`config.mk`:
```
export PLATFORM = ihp-sg13g2
export DESIGN_NAME = piccolo_iter_core
export DESIGN_NICKNAME = d
export VERILOG_FILES = /design/src/rtl/piccolo_iter_core.sv
export SDC_FILE = /design/constraint.sdc
export NUM_CORES = 1
export LEC_CHECK = 0
export ABC_CLOCK_PERIOD_IN_PS = 5500
export BUFFER_PORTS_ARGS = -buffer_cell sg13g2_buf_2
export CORE_UTILIZATION = 50
export CTS_BUF_LIST = sg13g2_buf_8 sg13g2_buf_16
export CTS_CLUSTER_DIAMETER = 40
export CTS_CLUSTER_SIZE = 4
export DETAILED_ROUTE_END_ITERATION = 12
export PLACE_DENSITY_LB_ADDON = 0.3
export SETUP_SLACK_MARGIN = 0.4
export SYNTH_ARGS = -nofsm -noshare
export SYNTH_HDL_FRONTEND = slang
export SYNTH_SLANG_ARGS = --single-unit
```
`constraint.sdc`:
```
create_clock -name clk -period 5.5 [get_ports clk]
set_input_delay 0.55 -clock clk [delete_from_list [all_inputs] [get_ports clk]]
set_output_delay 0.55 -clock clk [all_outputs]
set_load 0.01 [all_outputs]
```
`src/rtl/piccolo_iter_core.sv`:
```
// Iterative Piccolo-80/128 encryption core computing UNROLL rounds per clock.
// Round keys come combinationally from the latched key and the absolute round index.
module piccolo_iter_core #(
    parameter int unsigned UNROLL = 1
) (
    input  logic         clk,
    input  logic         reset,
    input  logic         in_valid,
    output logic         in_ready,
    input  logic         in_k128,
    input  logic [127:0] in_key,
    input  logic [63:0]  in_data,
    output logic         out_valid,
    input  logic         out_ready,
    output logic [63:0]  out_data
);

    if (UNROLL < 1 || UNROLL > 8) begin : g_unroll_check
        $error("piccolo_iter_core: UNROLL must be in 1..8");
    end

    // S-box entries packed LSB-first: entry x sits at bits [4x+3:4x].
    localparam logic [63:0] SBOX = 64'hd5c6_f7a1_9083_2b4e;

    typedef enum logic [1:0] {StIdle, StRun, StDone} fsm_e;

    fsm_e         fsm_q;
    logic         mode_q;
    logic [127:0] key_q;
    logic [63:0]  state_q;
    logic [5:0]   rnd_q;
    logic [63:0]  out_data_q;
    logic         in_ready_q;
    logic         out_valid_q;

    function automatic logic [3:0] sbox(input logic [3:0] x);
        return SBOX[4*x +: 4];
    endfunction

    function automatic logic [3:0] gmul2(input logic [3:0] a);
        return {a[2:0], 1'b0} ^ (a[3] ? 4'h3 : 4'h0);
    endfunction

    function automatic logic [15:0] f_func(input logic [15:0] x);
        logic [3:0] s0, s1, s2, s3, y0, y1, y2, y3;
        s0 = sbox(x[15:12]);
        s1 = sbox(x[11:8]);
        s2 = sbox(x[7:4]);
        s3 = sbox(x[3:0]);
        y0 = gmul2(s0) ^ gmul2(s1) ^ s1 ^ s2 ^ s3;
        y1 = s0 ^ gmul2(s1) ^ gmul2(s2) ^ s2 ^ s3;
        y2 = s0 ^ s1 ^ gmul2(s2) ^ gmul2(s3) ^ s3;
        y3 = gmul2(s0) ^ s0 ^ s1 ^ s2 ^ gmul2(s3);
        return {sbox(y0), sbox(y1), sbox(y2), sbox(y3)};
    endfunction

    // Byte permutation (b0..b7) -> (b2, b7, b4, b1, b6, b3, b0, b5).
    function automatic logic [63:0] rp(input logic [63:0] x);
        return {x[47:40], x[7:0], x[31:24], x[55:48], x[15:8], x[39:32], x[63:56], x[23:16]};
    endfunction

    function automatic logic [15:0] kword(input logic [127:0] k, input logic [2:0] i);
        return k[(7 - int'(i)) * 16 +: 16];
    endfunction

    // The 128-bit schedule permutes the key words every 8 round-key words; applying that
    // permutation n times to a slot gives the original key word that now occupies it.
    function automatic logic [2:0] kperm(input logic [2:0] pos, input logic [2:0] n);
        logic [2:0] p;
        p = pos;
        for (int m = 0; m < 7; m++) begin
            if (m < int'(n)) begin
                case (p)
                    3'd0:    p = 3'd2;
                    3'd1:    p = 3'd1;
                    3'd2:    p = 3'd6;
                    3'd3:    p = 3'd7;
                    3'd4:    p = 3'd0;
                    3'd5:    p = 3'd3;
                    3'd6:    p = 3'd4;
                    default: p = 3'd5;
                endcase
            end
        end
        return p;
    endfunction

    function automatic logic [31:0] round_con(input logic k128, input logic [5:0] r);
        logic [4:0] c;
        c = 5'(r + 6'd1);
        return {c, 5'd0, c, 2'd0, c, 5'd0, c} ^ (k128 ? 32'h6547a98b : 32'h0f1e2d3c);
    endfunction

    // Returns {rk_2r, rk_2r+1}.
    function automatic logic [31:0] round_key(input logic [127:0] k, input logic k128,
                                              input logic [5:0] r);
        logic [31:0] kk;
        logic [5:0]  t0, t1;
        kk = 32'd0;
        t0 = {r[4:0], 1'b0} + 6'd2;
        t1 = t0 + 6'd1;
        if (k128) begin
            kk = {kword(k, kperm(t0[2:0], t0[5:3])), kword(k, kperm(t1[2:0], t1[5:3]))};
        end else begin
            case (r % 6'd5)
                6'd0, 6'd2: kk = {kword(k, 3'd2), kword(k, 3'd3)};
                6'd1, 6'd4: kk = {kword(k, 3'd0), kword(k, 3'd1)};
                default:    kk = {kword(k, 3'd4), kword(k, 3'd4)};
            endcase
        end
        return kk ^ round_con(k128, r);
    endfunction

    logic [5:0]  rounds;
    logic [63:0] state_d;
    logic [6:0]  rnd_sum;
    logic [5:0]  rnd_d;
    logic        last_run;
    logic [15:0] wk0, wk1, wk2, wk3;
    logic [63:0] cipher;
    logic [63:0] whitened_in;

    assign rounds = mode_q ? 6'd31 : 6'd25;

    always_comb begin : p_rounds
        logic [63:0] st;
        logic [5:0]  r;
        logic [31:0] rk;
        st = state_q;
        r  = 6'd0;
        rk = 32'd0;
        for (int j = 0; j < int'(UNROLL); j++) begin
            r = rnd_q + 6'(j);
            if (r < rounds) begin
                rk = round_key(key_q, mode_q, r);
                st = {st[63:48], st[47:32] ^ f_func(st[63:48]) ^ rk[31:16],
                      st[31:16], st[15:0] ^ f_func(st[31:16]) ^ rk[15:0]};
                if (r != rounds - 6'd1) begin
                    st = rp(st);
                end
            end
        end
        state_d = st;
    end

    assign rnd_sum  = {1'b0, rnd_q} + 7'(UNROLL);
    assign last_run = rnd_sum >= {1'b0, rounds};
    assign rnd_d    = last_run ? rounds : rnd_sum[5:0];

    assign wk0 = {in_key[127:120], in_key[103:96]};
    assign wk1 = {in_key[111:104], in_key[119:112]};
    assign whitened_in = {in_data[63:48] ^ wk0, in_data[47:32], in_data[31:16] ^ wk1,
                          in_data[15:0]};

    always_comb begin
        wk2 = {key_q[63:56], key_q[71:64]};
        wk3 = {key_q[79:72], key_q[55:48]};
        if (mode_q) begin
            wk2 = {key_q[63:56], key_q[7:0]};
            wk3 = {key_q[15:8], key_q[55:48]};
        end
    end

    assign cipher = {state_d[63:48] ^ wk2, state_d[47:32], state_d[31:16] ^ wk3, state_d[15:0]};

    always_ff @(posedge clk) begin
        if (reset) begin
            fsm_q       <= StIdle;
            mode_q      <= 1'b0;
            key_q       <= '0;
            state_q     <= '0;
            rnd_q       <= '0;
            out_data_q  <= '0;
            in_ready_q  <= 1'b1;
            out_valid_q <= 1'b0;
        end else begin
            unique case (fsm_q)
                StIdle: begin
                    if (in_valid) begin
                        mode_q     <= in_k128;
                        key_q      <= in_key;
                        state_q    <= whitened_in;
                        rnd_q      <= '0;
                        in_ready_q <= 1'b0;
                        fsm_q      <= StRun;
                    end
                end
                StRun: begin
                    state_q <= state_d;
                    rnd_q   <= rnd_d;
                    if (last_run) begin
                        out_data_q  <= cipher;
                        out_valid_q <= 1'b1;
                        fsm_q       <= StDone;
                    end
                end
                StDone: begin
                    if (out_ready) begin
                        out_valid_q <= 1'b0;
                        in_ready_q  <= 1'b1;
                        fsm_q       <= StIdle;
                    end
                end
                default: begin
                    out_valid_q <= 1'b0;
                    in_ready_q  <= 1'b1;
                    fsm_q       <= StIdle;
                end
            endcase
        end
    end

    assign in_ready  = in_ready_q;
    assign out_valid = out_valid_q;
    assign out_data  = out_data_q;

endmodule

```
`ihp-sg13g2_excerpts/config.mk`:
```
# Excerpt of ihp-sg13g2/config.mk
# A value set with ?= is a default, which the design's own settings replace.
export DONT_USE_CELLS += \
sg13g2_lgcp_1 \
sg13g2_sighold \
sg13g2_slgcp_1 \
sg13g2_dfrbp_2
export IO_PLACER_V ?= Metal2
export IO_PLACER_H ?= Metal3
export MIN_ROUTING_LAYER    ?= Metal2
export MAX_ROUTING_LAYER    ?= Metal5
```
`ihp-sg13g2_excerpts/tech.lef`:
```
# Excerpt of ihp-sg13g2/lef/sg13g2_tech.lef
LAYER Metal1
  TYPE ROUTING ;
  DIRECTION HORIZONTAL ;
  PITCH 0.42 ;
  WIDTH 0.16 ;
END Metal1
LAYER Metal2
  TYPE ROUTING ;
  DIRECTION VERTICAL ;
  PITCH 0.48 ;
  WIDTH 0.20 ;
END Metal2
LAYER Metal3
  TYPE ROUTING ;
  DIRECTION HORIZONTAL ;
  PITCH 0.42 ;
  WIDTH 0.20 ;
END Metal3
LAYER Metal4
  TYPE ROUTING ;
  DIRECTION VERTICAL ;
  PITCH 0.48 ;
  WIDTH 0.20 ;
END Metal4
LAYER Metal5
  TYPE ROUTING ;
  DIRECTION HORIZONTAL ;
  PITCH 0.42 ;
  WIDTH 0.20 ;
END Metal5
# Excerpt of ihp-sg13g2/lef/sg13g2_stdcell.lef
SITE CoreSite
  CLASS CORE ;
  SIZE 0.48 BY 3.78 ;
END CoreSite
```
`ihp-sg13g2_excerpts/setRC.tcl`:
```
# Excerpt of ihp-sg13g2/setRC.tcl
# Resistance in kohm and capacitance in pF, per um of wire. Final timing uses extracted values instead.
set_layer_rc -layer Metal2 -resistance 2.53519E-03 -capacitance 1.69121E-04
set_layer_rc -layer Metal3 -resistance 1.54329E-03 -capacitance 1.82832E-04
set_layer_rc -layer Metal4 -resistance 6.31424E-04 -capacitance 1.66454E-04
set_layer_rc -layer Metal5 -resistance 6.84051E-04 -capacitance 8.57431E-05
set_wire_rc -signal -resistance 2.07259E-03 -capacitance 1.73072E-04
set_wire_rc -clock -resistance 2.48603E-03 -capacitance 1.44812E-04
```
`ihp-sg13g2_excerpts/cells.lib`:
```
/* An excerpt, not the whole library; the values are those that the flow read. Cells: for some kinds
   of gate, the type with the most instances after synthesis. Some cells of the worst setup path
   after synthesis are included. Some of that path's arcs have their delay table, in full. Other
   cells, attributes and tables are omitted. */
/* ihp-sg13g2/lib/sg13g2_stdcell_typ_1p20V_25C.lib */
library (sg13g2_stdcell_typ_1p20V_25C) {
  delay_model : table_lookup;
  capacitive_load_unit (1,pf);
  leakage_power_unit : "1pW";
  time_unit : "1ns";
  voltage_unit : "1V";
  input_threshold_pct_fall : 50;
  input_threshold_pct_rise : 50;
  nom_temperature : 25;
  nom_voltage : 1.2;
  output_threshold_pct_fall : 50;
  output_threshold_pct_rise : 50;
  slew_lower_threshold_pct_fall : 20;
  slew_lower_threshold_pct_rise : 20;
  slew_upper_threshold_pct_fall : 80;
  slew_upper_threshold_pct_rise : 80;
  operating_conditions (sg13g2_stdcell_typ_1p20V_25C) {
    process : 1;
    temperature : 25;
    voltage : 1.2;
  }
  lu_table_template (TIMING_DELAY_7x7ds1) {
    variable_1 : input_net_transition;
    variable_2 : total_output_net_capacitance;
  }
  cell (sg13g2_a21oi_1) {
    area : 9.072;
    cell_leakage_power : 114.477;
    pin (Y) {
      direction : "output";
      function : "!((A1*A2)+B1)";
      max_capacitance : 0.3;
    }
    pin (A1) {
      direction : "input";
      capacitance : 0.00301392;
    }
    pin (A2) {
      direction : "input";
      capacitance : 0.00304949;
    }
    pin (B1) {
      direction : "input";
      capacitance : 0.00287829;
    }
  }
  cell (sg13g2_a21oi_2) {
    area : 14.5152;
    pin (Y) {
      direction : "output";
      function : "!((A1*A2)+B1)";
      max_capacitance : 0.6;
      timing () {
        related_pin : "A1";
        timing_sense : negative_unate;
        timing_type : combinational;
        cell_fall (TIMING_DELAY_7x7ds1) {
          index_1 ("0.0186, 0.0966, 0.174, 0.3294, 0.6408, 1.263, 2.5074");
          index_2 ("0.001, 0.0468, 0.078, 0.1296, 0.216, 0.36, 0.6");
          values ( \
            "0.0360945, 0.133629, 0.197825, 0.303535, 0.480483, 0.774502, 1.26474", \
            "0.0637239, 0.17566, 0.240317, 0.346135, 0.522742, 0.817585, 1.30751", \
            "0.0806653, 0.212489, 0.280869, 0.38807, 0.564745, 0.85905, 1.34941", \
            "0.103948, 0.270867, 0.350547, 0.467041, 0.647822, 0.942339, 1.43191", \
            "0.136403, 0.357858, 0.45845, 0.598073, 0.801582, 1.10925, 1.60085", \
            "0.179835, 0.48178, 0.614215, 0.795996, 1.04603, 1.40259, 1.93011", \
            "0.237309, 0.647697, 0.831107, 1.07427, 1.40553, 1.85557, 2.48591" \
          );
        }
      }
    }
    pin (A1) {
      direction : "input";
      capacitance : 0.00581304;
    }
    pin (A2) {
      direction : "input";
      capacitance : 0.00608028;
    }
    pin (B1) {
      direction : "input";
      capacitance : 0.00564011;
    }
  }
  cell (sg13g2_buf_4) {
    area : 14.5152;
    pin (X) {
      direction : "output";
      function : "A";
      max_capacitance : 1.2;
      timing () {
        related_pin : "A";
        timing_sense : positive_unate;
        timing_type : combinational;
        cell_rise (TIMING_DELAY_7x7ds1) {
          index_1 ("0.0186, 0.0966, 0.174, 0.3294, 0.6408, 1.263, 2.5074");
          index_2 ("0.001, 0.0936, 0.156, 0.2592, 0.432, 0.72, 1.2");
          values ( \
            "0.0708627, 0.146472, 0.190494, 0.262318, 0.382614, 0.582578, 0.915767", \
            "0.112562, 0.189354, 0.233147, 0.305124, 0.425221, 0.625319, 0.958699", \
            "0.142069, 0.221334, 0.264958, 0.336668, 0.456993, 0.657009, 0.989728", \
            "0.186016, 0.270647, 0.313167, 0.384914, 0.504516, 0.704125, 1.03711", \
            "0.250398, 0.343617, 0.387176, 0.458528, 0.576566, 0.774763, 1.10751", \
            "0.343592, 0.452729, 0.497676, 0.567669, 0.685707, 0.882699, 1.21466", \
            "0.476174, 0.609273, 0.659483, 0.731131, 0.84833, 1.04444, 1.3752" \
          );
        }
      }
    }
    pin (A) {
      direction : "input";
      capacitance : 0.00370215;
    }
  }
  cell (sg13g2_dfrbpq_1) {
    area : 48.9888;
    cell_leakage_power : 510.516;
    pin (Q) {
      direction : "output";
      function : "IQ";
      max_capacitance : 0.3;
    }
    pin (CLK) {
      direction : "input";
      capacitance : 0.00276968;
    }
    pin (D) {
      direction : "input";
      capacitance : 0.00141962;
    }
    pin (RESET_B) {
      direction : "input";
      capacitance : 0.00508666;
    }
    ff (IQ,IQN) {
      clear : "RESET_B'";
      clocked_on : "CLK";
      next_state : "D";
    }
  }
  cell (sg13g2_nand2_1) {
    area : 7.2576;
    cell_leakage_power : 81.2456;
    pin (Y) {
      direction : "output";
      function : "!(A*B)";
      max_capacitance : 0.3;
    }
    pin (A) {
      direction : "input";
      capacitance : 0.00288593;
    }
    pin (B) {
      direction : "input";
      capacitance : 0.00297812;
    }
  }
}
```
Word-level counts from Yosys, hierarchy flattened
Cells that the tools add are included.

storage, ports and cells
  flip-flop bits (word level) = 267
  bits of input ports = 197
  output and inout bits = 66
  logic and storage cells = 308

cells by class
  $add $sub $neg = 7
  divide/modulo/power cells = 1
  magnitude comparators = 16
  equal/unequal tests = 93
  shifts and indexed selects = 18
  mux-type cells = 88
  bitwise gates (word level) = 52
  reductions and logical operators = 25

operators with widths
  cell                     count
  $shiftx 64x7->4 const A  16
  $pmux 3 s7               14
  $shiftx 128x8->16        2
  $mux 64                  3
  $mux 3                   43
  $pmux 64 s2              1
  $xor 16x16->16           8
  $xor 4x4->4              32
  $eq 3x3->1 const B       42
  $eq 3x2->1 const B       28
  $mux 32                  2
  $pmux 32 s2              1
  $eq 3x1->1 const B       14
  $logic_not 3->1          14
  $xor 32x31->32           1
  $xor 32x32->32           1
  $xor 4x2->4              8
  $mux 31                  1
  $mux 2                   11
  $lt 3x3->1 const A       6
  $mux 16                  1
  $lt 1x3->1 const A       4
  $lt 2x3->1 const A       4
  $mux 6                   2
  other kinds (28)         41

Longest topological paths before layout
  depth after elaboration = 46
  gate-level depth with buffers = 18
  mapped depth without buffers = 12

Worst setup path before layout
No wires, ideal clock.

  path kind = register to register
  from = register rnd_q[0]
  to = register with a tool-made name
  setup time = 127 ps
  arrival = 1908 ps
  required time = 5373 ps
  slack = 3466 ps
  cell stages (with the launch flop) = 17
  path buffers = 5
  clock period less this slack = 2034 ps
  cell sequence = dfrbpq_1 -> buf_4 -> buf_8 -> buf_8 -> nand4_1 -> xnor2_1 -> buf_2 -> xor2_1 -> nor2_1 -> a221oi_1 -> nand4_1 -> xnor2_1 -> a221oi_1 -> buf_4 -> nand3b_1 -> a21oi_2 -> o21ai_1

RTL lines
  item                    RTL line  RTL
  start, declared         31        logic [5:0] rnd_q;
  start signal, assigned  190       rnd_q <= rnd_d;

The excerpt's cells in the synthesized netlist
instances and area
  cell type                      count  area (µm²)
  nand2_1                        428    3106.3
  a21oi_1                        335    3039.1
  dfrbpq_1                       298    14598.7
  buf_4                          21     304.8
  a21oi_2                        4      58.1
  types not in the excerpt (32)  1725   18198.4
  all cells                      2811   39305.3

Cell delays on the worst setup path before layout
No wires, ideal clock.

start of the path
  path kind = register to register
  launch clock arrival = 0.0000 ns

arc by arc
  cell type  timing arc  edges         slew at the input (ns)  load (pF)  arc delay (ns)  output arrival (ns)
  dfrbpq_1   CLK to Q    rise to rise  0.0000                  0.0039     0.1557          0.1557
  buf_4      A to X      rise to rise  0.0281                  0.0197     0.0912          0.2469
  buf_8      A to X      rise to rise  0.0372                  0.0358     0.0786          0.3255
  buf_8      A to X      rise to rise  0.0320                  0.0314     0.0743          0.3997
  nand4_1    A to Y      rise to fall  0.0296                  0.0111     0.1418          0.5415
  xnor2_1    B to Y      fall to rise  0.1576                  0.0027     0.1009          0.6424
  buf_2      A to X      rise to rise  0.0759                  0.0257     0.1217          0.7641
  xor2_1     B to X      rise to rise  0.0643                  0.0119     0.1566          0.9207
  nor2_1     A to Y      rise to fall  0.1269                  0.0030     0.0643          0.9850
  a221oi_1   B2 to Y     fall to rise  0.0451                  0.0031     0.1361          1.1211
  nand4_1    D to Y      rise to fall  0.1098                  0.0056     0.1491          1.2702
  xnor2_1    A to Y      fall to fall  0.1099                  0.0091     0.1457          1.4160
  a221oi_1   B1 to Y     fall to rise  0.0792                  0.0039     0.1421          1.5580
  buf_4      A to X      rise to rise  0.1181                  0.0232     0.1394          1.6974
  nand3b_1   A_N to Y    rise to rise  0.0441                  0.0058     0.0796          1.7770
  a21oi_2    A1 to Y     rise to fall  0.0557                  0.0033     0.0544          1.8314
  o21ai_1    A1 to Y     fall to rise  0.0365                  0.0014     0.0763          1.9077

end of the path
  arrival = 1.9077 ns
  required time = 5.3733 ns
  slack = 3.4656 ns

==> flow_metrics.py <==
metrics = {
    "timing": {
        "finalHoldViolations": 0,
        "fmax_ghz": 0.286,
        "min_period_ns": 3.50,
        "fin_worst_skew_ns": 0.00937,
        "drv_fanout": 1,
        "finalCritPeriodShare_pct": 63.6,
        "rsz0062_at_grt": "no",
        "final_max_slew_viol_count": 0,
        "relSlewSlack_pct": 76.6,
        "finalSetupTns_ns": 0,
        "setup-violations-final": 0,
        "worst_slack_ns": 2.00,
        "worst_slew_pin_slew_ns": 0.587,
    },
    "yosys": {
        "synth.avg_cell_area_um2": 14.0,
        "syn_inst": 2811,
        "mappedNetlistArea_um2": 39300,
        "ys_types": 37,
        "ys_ff_latch": 298,
        "synth_seq_area_share_pct": 37.1,
        "synth_ff_type": "dfrbpq_1",
        "yosysWarnings": 1,
    },
    "critical_path": {
        "path_cells": "buf_1 -> buf_1 -> buf_1 -> buf_1 -> and2_1 -> a22oi_1 -> and2_1 -> nand2_1 -> buf_1 -> mux2_1 -> a221oi_1 -> xnor2_1 -> a221oi_1 -> nand2b_1 -> xor2_1 -> nand2_1",
        "slowest_stage": "a221oi_1",
        "cp_slowest_stage_delay_ns": 0.49,
        "path_common_cell": "buf_1",
        "required_ns": 5.70,
        "crit_family": "compound AO/OA/AOI/OAI gates",
        "endpoint_kind": "flop",
        "critPathArrivalTime_ns": 3.70,
        "worst-path-buf-inv": 5,
        "path_class": "reg2reg",
        "crit_fanout": 8,
        "cp-start-kind": "flop",
    },
    "clock_network": {
        "clockRootBuffer": "buf_16",
        "cts_buffers": 100,
        "path_clk_slew_ns": 0.02,
        "ctsHoldBuffers": 0,
        "clockBufferDepth": 3,
        "insertion_delay_ns": 0.33,
        "ctsResizeCount": 0,
        "tritoncts": "built",
        "cts_post_setup_buffers_inserted": 0,
        "h-tree-depth": 4,
        "clock-sinks": 298,
    },
    "power_and_ir_drop": {
        "ir_worst_vdd_mv": 14.0,
        "p_per_area_nw_per_um2": 296,
        "design_power_total_w": 0.0142,
        "power.leakage_nw": 2140,
    },
    "die": {
        "tap_cells": 0,
        "core_um2": 77200,
        "std_cell_rows": 73,
        "die-area_um2": 99500,
        "ios": 263,
        "die_w_um": 315,
        "start_util_pct": 50.9,
        "die_height_um": 315,
    },
    "drt": {
        "wirelength_mm": 122,
        "wl_metal4_mm": 14.7,
        "top_layer_used": "Metal5",
        "wl_metal3_mm": 52.5,
        "wl_metal2_mm": 53.3,
        "postRouteAntennaNets": 0,
        "dr.pass1.iters": 5,
        "routed_via_density": 6.74,
        "drtIter0Drc": 2200,
        "drc": 0,
        "vias": 23170,
        "wl_per_cell_um": 35.4,
    },
    "grt": {
        "grt_pass1_vias": 22109,
        "grt_max_degree": 17,
        "grt_pass1_wl_mm": 175,
        "grt_use_total_pct": 15.7,
        "overflow": 0,
        "antenna_found_initial": 0,
    },
    "final_layout": {
        "layout_commonest_cell": "nand2_1",
        "fin_cells": 3438,
        "syn_to_final_growth_pct": 22.4,
        "multi_input_area_um2": 21500,
        "fillers": 3973,
        "seqCellArea_um2": 14600,
        "antennaDiodeCount": 0,
        "post-route-util_pct": 62.3,
        "finish.net_count": 3601,
        "final_cell_mix": "nand2_1, a21oi_1, dfrbpq_1, tiehi, buf_2",
        "drive_gt1_share_pct": 11.5,
    },
    "placement": {
        "io_buffers": 262,
        "dpl.hpwl_mm": 99.5,
        "gp_congestion": 0.600,
        "place_inst": 3302,
        "place_ws_ns": 2.20,
    },
    "status": {
        "violations": "max-fanout violations",
        "outcome": "finished, violations left",
    },
    "flow_run": {
        "max_cap_viol_count": 0,
    },
    "min_path": {
        "hold_path.class": "reg2reg",
    },
}
stage by stage:
step / area [µm²] / hold slack [ns]
final: 48100 / 0.293
after global routing: 48100 / 0.309
after CTS: 48100 / 0.296
after detailed placement: 42900 / 0.290
after global placement: 42900 / 0.290
after floorplan: 41500 / 0.277
metal layers:
metal | track usage, % | up-vias
Metal1 | - | 10675
Metal2 | 36.5 | 10746
Metal3 | 24.4 | 1659
Metal4 | 3.15 | 90
Metal5 | 0.348 | -
where the power goes:
part           total, W  switching [W]  internal (W)
sequential      0.00367       0.000303       0.00337
combinational   0.00655        0.00411       0.00243
clock           0.00403        0.00104       0.00298
path summary, 6_finish.rpt:
kind / startpoint / end / slack, ns / cells after the start
max: rnd_q[2] / flop / 2.00 / 16
min: out_data[13] / out_data[13] / 0.29 / 2
max reg2reg: rnd_q[2] / flop / 2.00 / 16
min reg2reg: out_data[13] / out_data[13] / 0.29 / 2
cell usage after synthesis, types with 9 or more instances:
cell type | n | area [µm²]
nor2_1 | 198 | 1440
buf_2 | 65 | 590
inv_1 | 60 | 327
nor4_1 | 9 | 98.0
or3_1 | 13 | 165
nor2b_1 | 25 | 227
mux2_1 | 45 | 816
buf_8 | 11 | 259
nand2_1 | 428 | 3110
a221oi_1 | 86 | 1250
a22oi_1 | 97 | 1050
a21o_1 | 53 | 673
xor2_1 | 74 | 1070
nor3_1 | 35 | 318
buf_4 | 21 | 305
nand2b_1 | 48 | 435
dfrbpq_1 | 298 | 14600
xnor2_1 | 244 | 3540
nand3b_1 | 15 | 191
nand3_1 | 73 | 662
and3_1 | 14 | 178
or2_1 | 42 | 381
a21oi_1 | 335 | 3040
o21ai_1 | 213 | 1930
and2_1 | 54 | 490
buf_1 | 224 | 1630
area by class of cell:
cell class	count	area share, %
Clock buffer	113	10.6
Tie cell	298	4.49
Inverter	61	0.694
Timing Repair Buffer	516	8.77
Multi-Input combinational cell	2129	44.8
Sequential cell	298	30.3
Clock inverter	23	0.302
worst reg2reg max path, delay by kind of cell (launching register included):
kind | cells | stage delay, ns
xor+xnor | 2 | 0.39
flops | 1 | 0.18
mux | 1 | 0.21
buf+inv | 5 | 0.90
compound gates | 3 | 0.95
simple gates | 5 | 0.76
logic make-up (layout without fill, tap and decap cells):
logic type,Yosys count,count (layout),share of synthesized area [%]
flops,298,298,37.1
xor+xnor,318,318,11.7
other cells,1,298,0.0185
mux,50,50,2.52
simple gates,973,973,20.2
buf+inv,383,713,8.04
compound gates,788,788,20.4
(Power assumes the default switching activity.)
